`config.mk`:
```
export PLATFORM = asap7
export DESIGN_NAME = wdt_recovery_ctrl
export DESIGN_NICKNAME = d
export VERILOG_FILES = /design/src/rtl/wdt_ctrl_pkg.sv /design/src/rtl/wdt_recovery_ctrl_tick_gen.sv /design/src/rtl/wdt_recovery_ctrl.sv
export SDC_FILE = /design/constraint.sdc
export NUM_CORES = 1
export LEC_CHECK = 0
export BUFFER_PORTS_ARGS = -buffer_cell BUFx2_ASAP7_75t_R
export CELL_PAD_IN_SITES_DETAIL_PLACEMENT = 2
export CELL_PAD_IN_SITES_GLOBAL_PLACEMENT = 2
export CORE_MARGIN = 2.5
export CORE_UTILIZATION = 45
export CORNER = BC
export CTS_CLUSTER_DIAMETER = 50
export DETAILED_ROUTE_END_ITERATION = 8
export PLACE_DENSITY = 0.82
export SLEW_MARGIN = 15
export SYNTH_ARGS = -nofsm -noshare
export SYNTH_HDL_FRONTEND = slang
export SYNTH_SLANG_ARGS = --single-unit
```
`constraint.sdc`:
```
# times in ps, capacitances in fF
create_clock -name i_clk -period 565 [get_ports i_clk]
set_clock_uncertainty 5 [all_clocks]
set_input_delay 84.75 -clock i_clk [delete_from_list [all_inputs] [get_ports i_clk]]
set_output_delay 84.75 -clock i_clk [all_outputs]
set_load 1 [all_outputs]
```
`src/rtl/wdt_ctrl_pkg.sv`:
```
// wdt_ctrl_pkg
//   Shared definitions for the watchdog recovery controller:
//   FSM state encodings (3-bit, readable over o_state) and the blanking
//   margin added on top of a clear pulse before i_wdt_timeout is trusted.
package wdt_ctrl_pkg;

  localparam logic [2:0] S_IDLE    = 3'd0;
  localparam logic [2:0] S_ARM     = 3'd1;
  localparam logic [2:0] S_RUN     = 3'd2;
  localparam logic [2:0] S_RST     = 3'd3;
  localparam logic [2:0] S_RECOVER = 3'd4;
  localparam logic [2:0] S_FAULT   = 3'd5;

  typedef enum logic [2:0] {
    ST_IDLE    = S_IDLE,
    ST_ARM     = S_ARM,
    ST_RUN     = S_RUN,
    ST_RST     = S_RST,
    ST_RECOVER = S_RECOVER,
    ST_FAULT   = S_FAULT
  } state_e;

  // Extra cycles of timeout blanking after a clear pulse; covers the WDT's
  // clear synchronizer plus its flag update latency.
  localparam int BLANK_MARGIN = 4;

endpackage

```
`src/rtl/wdt_recovery_ctrl_tick_gen.sv`:
```
// wdt_tick_gen
//   Free-running divider producing the WDT count clock and a one-cycle tick.
//   Ports:
//     i_clk, i_rst : system clock, async active-high reset
//     o_cnt_clk    : registered square wave, high for the upper half of the
//                    divide period
//     o_tick       : one-cycle pulse on the last count of each period
module wdt_tick_gen #(
  parameter int CLK_DIV = 25000
) (
  input  logic i_clk,
  input  logic i_rst,
  output logic o_cnt_clk,
  output logic o_tick
);

  localparam int CW = $clog2(CLK_DIV);

  logic [CW-1:0] div_q, div_d;
  logic          clk_q;

  always_comb begin
    div_d = (div_q == CW'(CLK_DIV - 1)) ? '0 : div_q + 1'b1;
  end

  // The square wave is computed from the next count so it is registered
  // yet still lines up with the current count value.
  always_ff @(posedge i_clk or posedge i_rst) begin
    if (i_rst) begin
      div_q <= '0;
      clk_q <= 1'b0;
    end else begin
      div_q <= div_d;
      clk_q <= (div_d >= CW'(CLK_DIV / 2));
    end
  end

  assign o_cnt_clk = clk_q;
  assign o_tick    = (div_q == CW'(CLK_DIV - 1));

endmodule

```
`src/rtl/wdt_recovery_ctrl.sv`:
```
// wdt_recovery_ctrl
//   Supervisory controller for a WDT counter: generates its count clock and
//   enable, turns heartbeat kicks into clear pulses, and on timeout issues a
//   bounded number of system reset requests before latching a sticky fault.
//   Ports:
//     i_clk, i_rst   : system clock, async active-high reset
//     i_enable       : policy enable (sync)
//     i_kick         : async heartbeat, rising edge = kick
//     i_fault_clr    : async, rising edge clears FAULT
//     i_wdt_timeout  : WDT timeout flag (sync)
//     o_wdt_en       : WDT count enable
//     o_wdt_cnt_clk  : WDT count clock
//     o_wdt_cnt_clr  : WDT clear pulse
//     o_sys_rst_req  : system reset request
//     o_fault        : sticky fault
//     o_retry_cnt    : reset attempts issued
//     o_state        : FSM state readback
module wdt_recovery_ctrl
  import wdt_ctrl_pkg::*;
#(
  parameter int CLK_DIV       = 25000,
  parameter int CLR_PULSE_CYC = 4,
  parameter int RST_PULSE_CYC = 100,
  parameter int RECOVER_TICKS = 30,
  parameter int MAX_RETRY     = 3
) (
  input  logic       i_clk,
  input  logic       i_rst,
  input  logic       i_enable,
  input  logic       i_kick,
  input  logic       i_fault_clr,
  input  logic       i_wdt_timeout,
  output logic       o_wdt_en,
  output logic       o_wdt_cnt_clk,
  output logic       o_wdt_cnt_clr,
  output logic       o_sys_rst_req,
  output logic       o_fault,
  output logic [3:0] o_retry_cnt,
  output logic [2:0] o_state
);

  localparam int CCW = $clog2(CLR_PULSE_CYC + 1);
  localparam int BCW = $clog2(CLR_PULSE_CYC + BLANK_MARGIN + 1);
  localparam int RCW = $clog2(RST_PULSE_CYC + 1);
  localparam int TCW = $clog2(RECOVER_TICKS + 1);

  // ---------------- tick generator ----------------
  logic tick;

  wdt_tick_gen #(.CLK_DIV(CLK_DIV)) u_tick (
    .i_clk    (i_clk),
    .i_rst    (i_rst),
    .o_cnt_clk(o_wdt_cnt_clk),
    .o_tick   (tick)
  );

  // ---------------- synchronizers + edge detect ----------------
  // Edge pulses are registered, so they appear 3 cycles after the input edge.
  logic kick_s1_q, kick_s2_q, kick_s3_q, kick_edge_q;
  logic fclr_s1_q, fclr_s2_q, fclr_s3_q, fclr_edge_q;

  always_ff @(posedge i_clk or posedge i_rst) begin
    if (i_rst) begin
      kick_s1_q   <= 1'b0;
      kick_s2_q   <= 1'b0;
      kick_s3_q   <= 1'b0;
      kick_edge_q <= 1'b0;
      fclr_s1_q   <= 1'b0;
      fclr_s2_q   <= 1'b0;
      fclr_s3_q   <= 1'b0;
      fclr_edge_q <= 1'b0;
    end else begin
      kick_s1_q   <= i_kick;
      kick_s2_q   <= kick_s1_q;
      kick_s3_q   <= kick_s2_q;
      kick_edge_q <= kick_s2_q & ~kick_s3_q;
      fclr_s1_q   <= i_fault_clr;
      fclr_s2_q   <= fclr_s1_q;
      fclr_s3_q   <= fclr_s2_q;
      fclr_edge_q <= fclr_s2_q & ~fclr_s3_q;
    end
  end

  // ---------------- FSM ----------------
  state_e         state_q, state_d;
  logic [3:0]     retry_q, retry_d;
  logic [CCW-1:0] clr_cnt_q, clr_cnt_d;
  logic [BCW-1:0] blank_q, blank_d;
  logic [RCW-1:0] rst_cnt_q, rst_cnt_d;
  logic [TCW-1:0] rec_q, rec_d;
  logic           clr_start, clr_abort;
  logic           wdt_en_q, clr_o_q, rst_req_q, fault_q;

  always_comb begin
    state_d   = state_q;
    retry_d   = retry_q;
    rst_cnt_d = rst_cnt_q;
    rec_d     = rec_q;
    clr_start = 1'b0;
    clr_abort = 1'b0;
    case (state_q)
      ST_IDLE: begin
        if (i_enable) begin
          state_d   = ST_ARM;
          clr_start = 1'b1;
        end
      end
      ST_ARM: begin
        if (!i_enable) begin
          state_d   = ST_IDLE;
          clr_abort = 1'b1;
          retry_d   = '0;
        end else if (clr_cnt_q <= CCW'(1)) begin
          state_d = ST_RUN;
        end
      end
      ST_RUN: begin
        if (!i_enable) begin
          state_d   = ST_IDLE;
          clr_abort = 1'b1;
          retry_d   = '0;
        end else if (i_wdt_timeout && (blank_q == '0)) begin
          // Timeout beats a same-cycle kick: no clear is started here.
          if (retry_q < 4'(MAX_RETRY)) begin
            state_d   = ST_RST;
            retry_d   = (retry_q == 4'hF) ? 4'hF : retry_q + 4'd1;
            rst_cnt_d = RCW'(RST_PULSE_CYC);
          end else begin
            state_d = ST_FAULT;
          end
        end else if (kick_edge_q) begin
          clr_start = 1'b1;
        end
      end
      ST_RST: begin
        // Enable is only sampled once the pulse has fully completed.
        if (rst_cnt_q <= RCW'(1)) begin
          rst_cnt_d = '0;
          if (i_enable) begin
            state_d = ST_RECOVER;
            rec_d   = TCW'(RECOVER_TICKS);
          end else begin
            state_d = ST_IDLE;
            retry_d = '0;
          end
        end else begin
          rst_cnt_d = rst_cnt_q - 1'b1;
        end
      end
      ST_RECOVER: begin
        if (!i_enable) begin
          state_d   = ST_IDLE;
          clr_abort = 1'b1;
          retry_d   = '0;
        end else if (tick) begin
          if (rec_q <= TCW'(1)) begin
            state_d   = ST_ARM;
            clr_start = 1'b1;
            rec_d     = '0;
          end else begin
            rec_d = rec_q - 1'b1;
          end
        end
      end
      ST_FAULT: begin
        if (fclr_edge_q) begin
          state_d = ST_IDLE;
          retry_d = '0;
        end
      end
      default: state_d = ST_IDLE;
    endcase
  end

  // ---------------- clear pulse engine ----------------
  always_comb begin
    clr_cnt_d = clr_cnt_q;
    blank_d   = blank_q;
    if (clr_abort) begin
      clr_cnt_d = '0;
      blank_d   = '0;
    end else if (clr_start && (clr_cnt_q == '0)) begin
      clr_cnt_d = CCW'(CLR_PULSE_CYC);
      blank_d   = BCW'(CLR_PULSE_CYC + BLANK_MARGIN);
    end else begin
      if (clr_cnt_q != '0) clr_cnt_d = clr_cnt_q - 1'b1;
      if (blank_q != '0)   blank_d   = blank_q - 1'b1;
    end
  end

  always_ff @(posedge i_clk or posedge i_rst) begin
    if (i_rst) begin
      state_q   <= ST_IDLE;
      retry_q   <= '0;
      clr_cnt_q <= '0;
      blank_q   <= '0;
      rst_cnt_q <= '0;
      rec_q     <= '0;
      wdt_en_q  <= 1'b0;
      clr_o_q   <= 1'b0;
      rst_req_q <= 1'b0;
      fault_q   <= 1'b0;
    end else begin
      state_q   <= state_d;
      retry_q   <= retry_d;
      clr_cnt_q <= clr_cnt_d;
      blank_q   <= blank_d;
      rst_cnt_q <= rst_cnt_d;
      rec_q     <= rec_d;
      // Outputs decoded from next state so they track state_q exactly.
      wdt_en_q  <= (state_d == ST_RUN);
      clr_o_q   <= (clr_cnt_d != '0);
      rst_req_q <= (state_d == ST_RST);
      fault_q   <= (state_d == ST_FAULT);
    end
  end

  assign o_wdt_en      = wdt_en_q;
  assign o_wdt_cnt_clr = clr_o_q;
  assign o_sys_rst_req = rst_req_q;
  assign o_fault       = fault_q;
  assign o_retry_cnt   = retry_q;
  assign o_state       = state_q;

endmodule
```
==> results of run 1 <==
==> cells by family after synthesis <==
kind of cell	share of synthesized area, %
buf+inv	5.10
simple gates	25.4
flops	50.1
compound gates	15.7
other cells	0.107
xor+xnor	3.53
==> worst max-delay path: stages, from the launching register on <==
cell,delay [ps]
DFFASRHQNx1,73
INVx1,30
BUFx2,20
==> power by group through the flow <==
stage,Combinational (mW),Sequential (mW),Clock (mW)
4_1_cts,0.181,0.193,0.0659
2_1_floorplan,0.165,0.185,0
3_5_place_dp,0.180,0.197,0
5_1_grt,0.190,0.196,0.0696
6_report,0.179,0.193,0.0642
3_3_place_gp,0.176,0.196,0
==> cells in the mapped netlist, drive strengths merged (2+ instances only) <==
cell | count | area share [%]
DFFASRHQN | 54 | 50
INV | 36 | 3.9
AND3 | 23 | 5.2
NOR2 | 20 | 4.3
AO21 | 17 | 3.6
NAND2 | 17 | 3.6
AND2 | 16 | 3.6
OA21 | 14 | 3.5
AND4 | 10 | 2.5
OAI21 | 10 | 2.9
BUF | 7 | 1.2
OR2 | 6 | 1.3
OR3 | 6 | 1.3
OR4 | 6 | 1.5
XOR2 | 5 | 2.0
OA211 | 4 | 1.1
OAI22 | 4 | 1.4
XNOR2 | 4 | 1.6
AOI211 | 3 | 1.3
AOI21 | 3 | 0.86
AO221 | 2 | 0.71
NOR3 | 2 | 0.78
OR5 | 2 | 0.61
==> cell type report <==
type	instances	area [µm²]	area share, %
Tie cell	54	2.36	5.07
Tap cell	68	1.98	4.26
Timing Repair Buffer	18	1.33	2.85
Clock buffer	5	0.365	0.782
Multi-Input combinational cell	177	18.3	39.2
Clock inverter	3	0.248	0.532
Sequential cell	54	20.5	43.9
Inverter	36	1.57	3.38
==> per-stage QoR <==
step	setup slack [ps]	util [%]
final	307	53.7
after global routing	298	53.7
after global placement	323	53.0
after CTS	304	53.7
after detailed placement	320	53.0
after floorplan	337	-
==> state kept, by name, indices dropped and copies added, names as in the netlist <==
register	cells
kick_s1_q	1
fclr_edge_q	1
kick_edge_q	1
fclr_s1_q	1
o_sys_rst_req	1
kick_s2_q	1
rst_cnt_q	7
o_retry_cnt	4
clr_cnt_q	3
kick_s3_q	1
o_wdt_en	1
o_fault	1
o_state	3
o_wdt_cnt_clr	1
u_tick.o_cnt_clk	1
fclr_s2_q	1
u_tick.div_q	15
rec_q	5
blank_q	4
fclr_s3_q	1
==> path summary, 6_finish.rpt <==
path | from | endpoint | slack (ps) | depth (start not counted)
worst min-delay path | fclr_s1_q | fclr_s2_q | 27 | 1
worst max-delay path | o_state[2] | o_state[2] | 307 | 2
worst max register to register | o_state[2] | rec_q[2] | 320 | 6
min in group asynchronous | i_rst | kick_s1_q | 64 | 3
max in group asynchronous | i_rst | rec_q[2] | 455 | 3
worst min register to register | fclr_s1_q | fclr_s2_q | 27 | 1
==> metal layers <==
layer	vias to the layer above	routed length (µm)	GRT usage, %
M6	0	0	0
M7	-	0	0
M2	1510	319	9.97
M1	1015	-	-
M5	0	11	0.948
M3	64	426	10.6
M4	12	31	1.17
==> flow_metrics.tcl, run 1 <==
set metrics [dict create \
    outcome "completed" \
    fmax_mhz 3870 \
    power.density_nw_per_um2 9360 \
    leakagePower_nw 22.2 \
    start_util_pct 47.1 \
    worst_pin_slew_ps 126 \
    fillers 601 \
    fin_crit_ps 258 \
    ios 18 \
    mostFrequentLayoutCells "DFFASRHQNx1 (54), TIEHIx1 (54), INVx1 (36), BUFx2 (22), AND3x1 (21)" \
    post-route-drc-count 0 \
    via_count 2601 \
    fp.dieH_um 14.5 \
    path_max_fanout 11 \
    grt.overflow.total 0 \
    hp-class "flip-flop to flip-flop" \
    final.period_utilization_pct 45.7 \
    power.total_uw 436 \
    dr.first_iter.drc_count 90 \
    p_sw_share_pct 41.4 \
    relSlewSlack_pct 60.5 \
    grt_max_degree 55 \
    hold_viol 0 \
    arrival_ps 169 \
    tritoncts "built" \
    dp_hpwl_um 613 \
    area_delta_synth_final_pct 14.0 \
    dr.pass1.iters 3 \
    diodes 0 \
    cts_made_buffers 5 \
    ys_types 33 \
    clk_latency_ps 44 \
    via_per_inst 6.27 \
    end_kind "output pin" \
    avgRoutedWirePerCell_um 1.90 \
    placed_area_um2 46.0 \
    root_buffer "BUFx2" \
    grt_usage_pct 4.73 \
    cp.required_ps 475 \
    die_w_um 14.5 \
    ys.flop_type "DFFASRHQNx1" \
    clock_path_buffers 2 \
    drive_gt1_share_pct 23.1 \
    htree_num_levels 2 \
    path_class "flip-flop to output pin" \
    synth_area_um2 40.9 \
    portBuffers 17 \
    syn_area_per_cell_um2 0.149 \
    async_reset_ff_share_pct 100 \
    post-cts-setup-buffer-count 0 \
    ir_drop_v 0.00181 \
    timing.setup.tns_ps 0 \
    grt_pass1_vias 2678 \
    ctsHoldBuffers 0 \
    p_seq_share_pct 44.2 \
    grt_pass1_wl_um 1340 \
    rsz0062_at_grt "no" \
    ys_ff_latch 54 \
    comb_power_share_pct 41.1 \
    row_count 34 \
    maxCapViolCount 0 \
    p_switching_uw 181 \
    synthCells 275 \
    placedCellCount 407 \
    internal_power_uw 256 \
    yosys_warnings 1 \
    fin_hold_ws_ps 26.8 \
    gp_congestion 0.563 \
    core-area_um2 86.8 \
    routed_wl_um 788 \
    antenna_left 0 \
    setup_viol 0 \
    post_cts_resized 0 \
    fin_area_um2 46.6 \
    drv_slew 0 \
    finalNetCount 352 \
    die_area_um2 211 \
    p_clk_share_pct 14.7 \
    clk_transition_reported_paths_ps 38 \
    seq_area_frac_synth_pct 50.1 \
    startpoint_type "flip-flop" \
    stdcell_count 415 \
    clkSinkCount 54 \
]
Power figures use the tool's default switching activity.
==> run 2: changes to the inputs <==
--- a/config.mk
+++ b/config.mk
@@ -5,15 +5,16 @@
 export SDC_FILE = /design/constraint.sdc
 export NUM_CORES = 1
 export LEC_CHECK = 0
+export ABC_AREA = 1
 export BUFFER_PORTS_ARGS = -buffer_cell BUFx2_ASAP7_75t_R
 export CELL_PAD_IN_SITES_DETAIL_PLACEMENT = 2
 export CELL_PAD_IN_SITES_GLOBAL_PLACEMENT = 2
 export CORE_MARGIN = 2.5
-export CORE_UTILIZATION = 45
+export CORE_UTILIZATION = 38
 export CORNER = BC
 export CTS_CLUSTER_DIAMETER = 50
 export DETAILED_ROUTE_END_ITERATION = 8
-export PLACE_DENSITY = 0.82
+export PLACE_DENSITY = 0.74
 export SLEW_MARGIN = 15
 export SYNTH_ARGS = -nofsm -noshare
 export SYNTH_HDL_FRONTEND = slang
==> constraint.sdc (replaced) <==
# times in ps, capacitances in fF
create_clock -name i_clk -period 220 [get_ports i_clk]
set_clock_uncertainty 5 [all_clocks]
set_input_delay 33 -clock i_clk [delete_from_list [all_inputs] [get_ports i_clk]]
set_output_delay 33 -clock i_clk [all_outputs]
set_load 1 [all_outputs]
==> flow_metrics.tcl, run 2 <==
set metrics [dict create \
    drv_slew 0 \
    clk_transition_reported_paths_ps 26 \
    clk_latency_ps 47 \
    yosys_warnings 1 \
    wl_m4_um 36 \
    relSlewSlack_pct 61.3 \
    synthCells 314 \
    grt_usage_pct 4.19 \
    p_sw_share_pct 42.1 \
    r2r_slack_ps 10 \
    row_count 39 \
    hold_viol 0 \
    hp-class "input pin to flip-flop" \
    cp.required_ps 249 \
    post-route-drc-count 0 \
    timing.setup.tns_ps 0 \
    internal_power_uw 757 \
    reg_top3 "u_tick.div_q: 15 flops, rst_cnt_q: 7 flops, rec_q: 5 flops" \
    ys.flop_type "DFFASRHQNx1" \
    path_class "flip-flop to flip-flop" \
    mostFrequentLayoutCells "DFFASRHQNx1 (54), TIEHIx1 (54), INVx1 (49), NOR2x1 (26), NAND2x1 (24)" \
    synth_most_common_cell "DFFASRHQNx1" \
    maxCapViolCount 0 \
    ys_types 34 \
    routed_wl_um 864 \
    ir_drop_v 0.00880 \
    rsz0062_at_grt "no" \
    avgRoutedWirePerCell_um 1.78 \
    power.density_nw_per_um2 24300 \
    tritoncts "built" \
    core-area_um2 115 \
    leakagePower_nw 27.5 \
    fp.dieH_um 16.0 \
    finalNetCount 413 \
    diodes 0 \
    largest_reg_flops 15 \
    fin_hold_ws_ps 2.40 \
    path_max_fanout 7 \
    dr.first_iter.drc_count 38 \
    seq_area_frac_synth_pct 44.7 \
    fillers 763 \
    die_area_um2 255 \
    via_count 2778 \
    async_reset_ff_share_pct 100 \
    wl_m3_um 454 \
    cts_made_buffers 5 \
    synth_top_area_cell "DFFASRHQNx1" \
    synth_area_um2 45.8 \
    clock_path_buffers 2 \
    ios 18 \
    synth_common_cells "DFFASRHQNx1 (54), INVx1 (49), NOR2x1 (26)" \
    outcome "completed" \
    top_register "u_tick.div_q" \
    p_seq_share_pct 36.7 \
    synth.top_cell.area_share_pct 44.7 \
    gp_congestion 0.554 \
    fmax_mhz 4760 \
    wl_m2_um 355 \
    antenna_left 0 \
    final.period_utilization_pct 95.5 \
    via_per_inst 5.72 \
    area_delta_synth_final_pct 17.8 \
    fin_crit_ps 210 \
    end_kind "flip-flop" \
    grt.overflow.total 0 \
    worst_pin_slew_ps 124 \
    grt_max_degree 55 \
    start_util_pct 39.8 \
    startpoint_type "flip-flop" \
    root_buffer "BUFx4" \
    p_switching_uw 551 \
    post_cts_resized 0 \
    drive_gt1_share_pct 28.7 \
    dr.pass1.iters 3 \
    synth.top_cells.by_area "DFFASRHQNx1 (45%), NOR2x1 (5.0%), XOR2x2 (4.9%), INVx1 (4.7%), NAND2x1 (4.6%)" \
    setup_viol 0 \
    comb_power_share_pct 47.4 \
    dp_hpwl_um 695 \
    die_w_um 16.0 \
    ys_ff_latch 54 \
    htree_num_levels 2 \
    p_clk_share_pct 15.9 \
    grt_pass1_vias 2915 \
    syn_area_per_cell_um2 0.146 \
    arrival_ps 239 \
    grt_pass1_wl_um 1440 \
    portBuffers 17 \
    clkSinkCount 54 \
]
[run 2: cell types whose count changed in the layout (fill, tap and decap cells not counted), moves of 6 or more]
cell,delta
INVx2,+7
BUFx3,+11
AOI21x1,+10
NAND2x1,+7
NOR2x1,+6
AND4x1,-6
OAI21x1,+7
INVx1,+13
NAND2x2,+6
XOR2x2,+9
[run 2: metal layers]
layer,vias up,part of all wire [%],global-route usage [%]
M6,0,0,0
M1,1128,-,-
M7,-,0,0
M4,20,4.2,1.25
M5,0,2.1,0.916
M2,1580,41,8.97
M3,50,53,9.03
[run 2: final timing paths]
kind / start / to / cells after the start
min: i_fault_clr / fclr_s1_q / 3
max reg2reg: u_tick.div_q[6] / rec_q[0] / 10
max: u_tick.div_q[6] / rec_q[0] / 10
min in group asynchronous: i_rst / kick_s2_q / 3
max in group asynchronous: i_rst / o_sys_rst_req / 3
min reg2reg: fclr_s1_q / fclr_s2_q / 1
[run 2: cell type report]
type / count / area, µm² / area share [%]
Timing Repair Buffer: 34 / 2.65 / 4.92
Tie cell: 54 / 2.36 / 4.38
Tap cell: 78 / 2.27 / 4.22
Inverter: 60 / 2.90 / 5.38
Multi-Input combinational cell: 198 / 22.2 / 41.2
Sequential cell: 54 / 20.5 / 38.0
Clock inverter: 3 / 0.554 / 1.03
Clock buffer: 5 / 0.510 / 0.946
[run 2: logic make-up after synthesis]
| family | after synthesis | share of synthesized area (%) |
|---|---|---|
| flops | 54 | 44.7 |
| other cells | 1 | 0.0956 |
| buf+inv | 61 | 6.66 |
| simple gates | 122 | 28.7 |
| xor+xnor | 14 | 4.91 |
| compound gates | 62 | 14.9 |
[run 2: critical path, stage by stage (launching register included)]
cell and delay, ps:
DFFASRHQNx1 55, INVx4 15, NOR2x2 10, NAND2x2 12, NOR3x2 13, NAND2x2 17, INVx4 7, AOI21x1 12
INVx3 10, NAND2x2 17, OA21x2 21
[run 2: per-stage QoR]
step	total power, mW	setup WS (ps)	cell area, µm²	utilization (%)	std cells
global placement	1.11	12.9	52.3	45.6	471
floorplan	1.01	18.1	48.1	-	367
detailed placement	1.11	11.1	52.3	45.6	471
CTS	1.32	7.07	53.7	46.7	483
finish	1.31	9.83	53.9	47.0	486
global route	1.37	0.178	53.9	47.0	486
[run 2: repair_timing]
item                       4_1_cts  5_1_grt
hold buffers                     4        1
hold endpoints to repair         2        1
setup buffers                    0        2
setup endpoints to repair        0        1
[run 2: power by group through the flow]
| stage | Combinational, mW | Clock (mW) | Sequential, mW |
|---|---|---|---|
| after detailed placement | 0.623 | 0 | 0.490 |
| after global routing | 0.656 | 0.223 | 0.487 |
| after global placement | 0.618 | 0 | 0.488 |
| final | 0.620 | 0.208 | 0.480 |
| after CTS | 0.627 | 0.215 | 0.480 |
| after floorplan | 0.530 | 0 | 0.483 |
==> run 3: changes to the inputs <==
--- a/config.mk
+++ b/config.mk
@@ -9,7 +9,7 @@
 export BUFFER_PORTS_ARGS = -buffer_cell BUFx2_ASAP7_75t_R
 export CELL_PAD_IN_SITES_DETAIL_PLACEMENT = 2
 export CELL_PAD_IN_SITES_GLOBAL_PLACEMENT = 2
-export CORE_MARGIN = 2.5
+export CORE_MARGIN = 2
 export CORE_UTILIZATION = 38
 export CORNER = BC
 export CTS_CLUSTER_DIAMETER = 50
==> flow_metrics.tcl, run 3 (synthesis results as in run 2) <==
set metrics [dict create \
    hp-class "input pin to flip-flop" \
    tritoncts "built" \
    grt.overflow.total 0 \
    ir_drop_v 0.0107 \
    end_kind "flip-flop" \
    post_cts_resized 0 \
    grt_pass1_vias 2886 \
    path_class "flip-flop to flip-flop" \
    setup_viol 0 \
    root_buffer "BUFx4" \
    crit_chain "NOR2x1, AND3x4, NAND2x2, NOR3x1, NAND2x1, OR2x2, NAND3x1, NAND2x1" \
    timing.setup.tns_ps 0 \
    antenna_left 0 \
    clk_transition_reported_paths_ps 24 \
    timing.rr.end "u_tick.o_cnt_clk" \
    drv_slew 0 \
    grt_max_degree 55 \
    finalNetCount 412 \
    via_per_inst 5.74 \
    top_register "u_tick.div_q" \
    portBuffers 17 \
    max_stage_delay_ps 58 \
    diodes 0 \
    row_count 40 \
    power.density_nw_per_um2 24000 \
    cts_made_buffers 5 \
    clkSinkCount 54 \
    post-route-drc-count 0 \
    gp_congestion 0.554 \
    dr.pass1.iters 3 \
    wl_m4_um 27 \
    startpoint_type "flip-flop" \
    final.period_utilization_pct 96.0 \
    rsz0062_at_grt "no" \
    fin_util_pct 45.7 \
    start_util_pct 38.8 \
    drive_gt1_share_pct 28.5 \
    clock_path_buffers 2 \
    critPathSlowestCell "DFFASRHQNx1" \
    placedCellCount 473 \
    fmax_mhz 4740 \
    via_count 2795 \
    dr.first_iter.drc_count 69 \
    path_common_cell "NAND2x1" \
    r2r_slack_ps 9 \
    setup_ws_ps 8.86 \
    min_from "i_kick" \
    reg_top3 "u_tick.div_q: 15 flops, rst_cnt_q: 7 flops, rec_q: 5 flops" \
    reg2reg_depth 8 \
    outcome "completed" \
    wl_m3_um 452 \
    arrival_ps 240 \
    die_w_um 15.0 \
    avgRoutedWirePerCell_um 1.74 \
    worst_pin_slew_ps 145 \
    dp_hpwl_um 682 \
    mostFrequentLayoutCells "DFFASRHQNx1 (54), TIEHIx1 (54), INVx1 (49), NOR2x1 (26), NAND2x1 (24)" \
    min_to "kick_s1_q" \
    fillers 765 \
    htree_num_levels 2 \
    path_max_fanout 5 \
    core-area_um2 118 \
    ios 18 \
    area_delta_synth_final_pct 17.7 \
    r2r_start "u_tick.div_q[4]" \
    maxCapViolCount 0 \
    whs_path_depth 3 \
    clk_latency_ps 46 \
    stdcell_count 487 \
    dpl_worst_slack_ps 8.92 \
    grt_usage_pct 4.75 \
    fp.dieH_um 15.0 \
    relSlewSlack_pct 54.8 \
    largest_reg_flops 15 \
    cp.required_ps 249 \
    routed_wl_um 847 \
    fin_crit_ps 211 \
    die_area_um2 224 \
    leakagePower_nw 27.4 \
    hold_viol 0 \
    wl_m2_um 346 \
    grt_pass1_wl_um 1420 \
]
==> run 3: timing repair <==
action | CTS | global route
hold buffers | 4 | 0
setup buffers | 0 | 2
setup endpoints to repair | 0 | 2
endpoints found under the hold margin | 2 | 0
==> run 3: cell type report <==
class / instances / area (µm²) / area share, %
clock buffer: 5 / 0.510 / 0.947
sequential: 54 / 20.5 / 38.0
inverter: 60 / 2.90 / 5.39
multi-input combinational: 198 / 22.2 / 41.2
tie: 54 / 2.36 / 4.39
timing repair buffer: 33 / 2.58 / 4.79
clock inverter: 3 / 0.496 / 0.920
tap: 80 / 2.33 / 4.33
==> run 3: where the power goes <==
part           switching, mW  leakage [nW]  internal (mW)  total [mW]
combinational          0.329          20.8          0.289       0.618
clock                  0.132         0.605         0.0662       0.198
sequential            0.0819          5.95          0.397       0.478
total                  0.542          27.4          0.752        1.29
==> run 3: routing by layer <==
metal	share of wire, %	vias to the layer above	global-route usage, %
M1	-	1125	-
M2	41	1588	10.1
M3	53	58	10.3
M4	3.2	24	1.30
M5	2.5	0	1.19
M6	0	0	0
M7	0	-	0
==> run 3: worst max-delay path by stage <==
| stage | depth (start not counted) | slack (ps) | end | start |
|---|---|---|---|---|
| floorplan | 10 | 18 | rec_q[4] | o_state[2] |
| global placement | 8 | 12 | u_tick.o_cnt_clk | u_tick.div_q[5] |
| detailed placement | 8 | 9 | u_tick.o_cnt_clk | u_tick.div_q[5] |
| CTS | 8 | 6 | u_tick.o_cnt_clk | u_tick.div_q[5] |
| global route | 8 | 1 | u_tick.o_cnt_clk | u_tick.div_q[4] |
| finish | 8 | 9 | u_tick.o_cnt_clk | u_tick.div_q[4] |
==> run 3: stage by stage <==
step | cell area, µm² | power (mW) | hold WS, ps
after floorplan | 48.1 | 1.01 | 18.0
after global placement | 52.4 | 1.10 | 26.2
after detailed placement | 52.4 | 1.11 | 26.7
after CTS | 53.7 | 1.31 | 0.410
after global routing | 53.9 | 1.35 | 0.130
final | 53.9 | 1.29 | 2.36
==> run 3: critical path, delay by kind of cell, from the launching register on <==
family | cells | cell delay [ps]
and+or+nand+nor | 8 | 133
DFF | 1 | 58
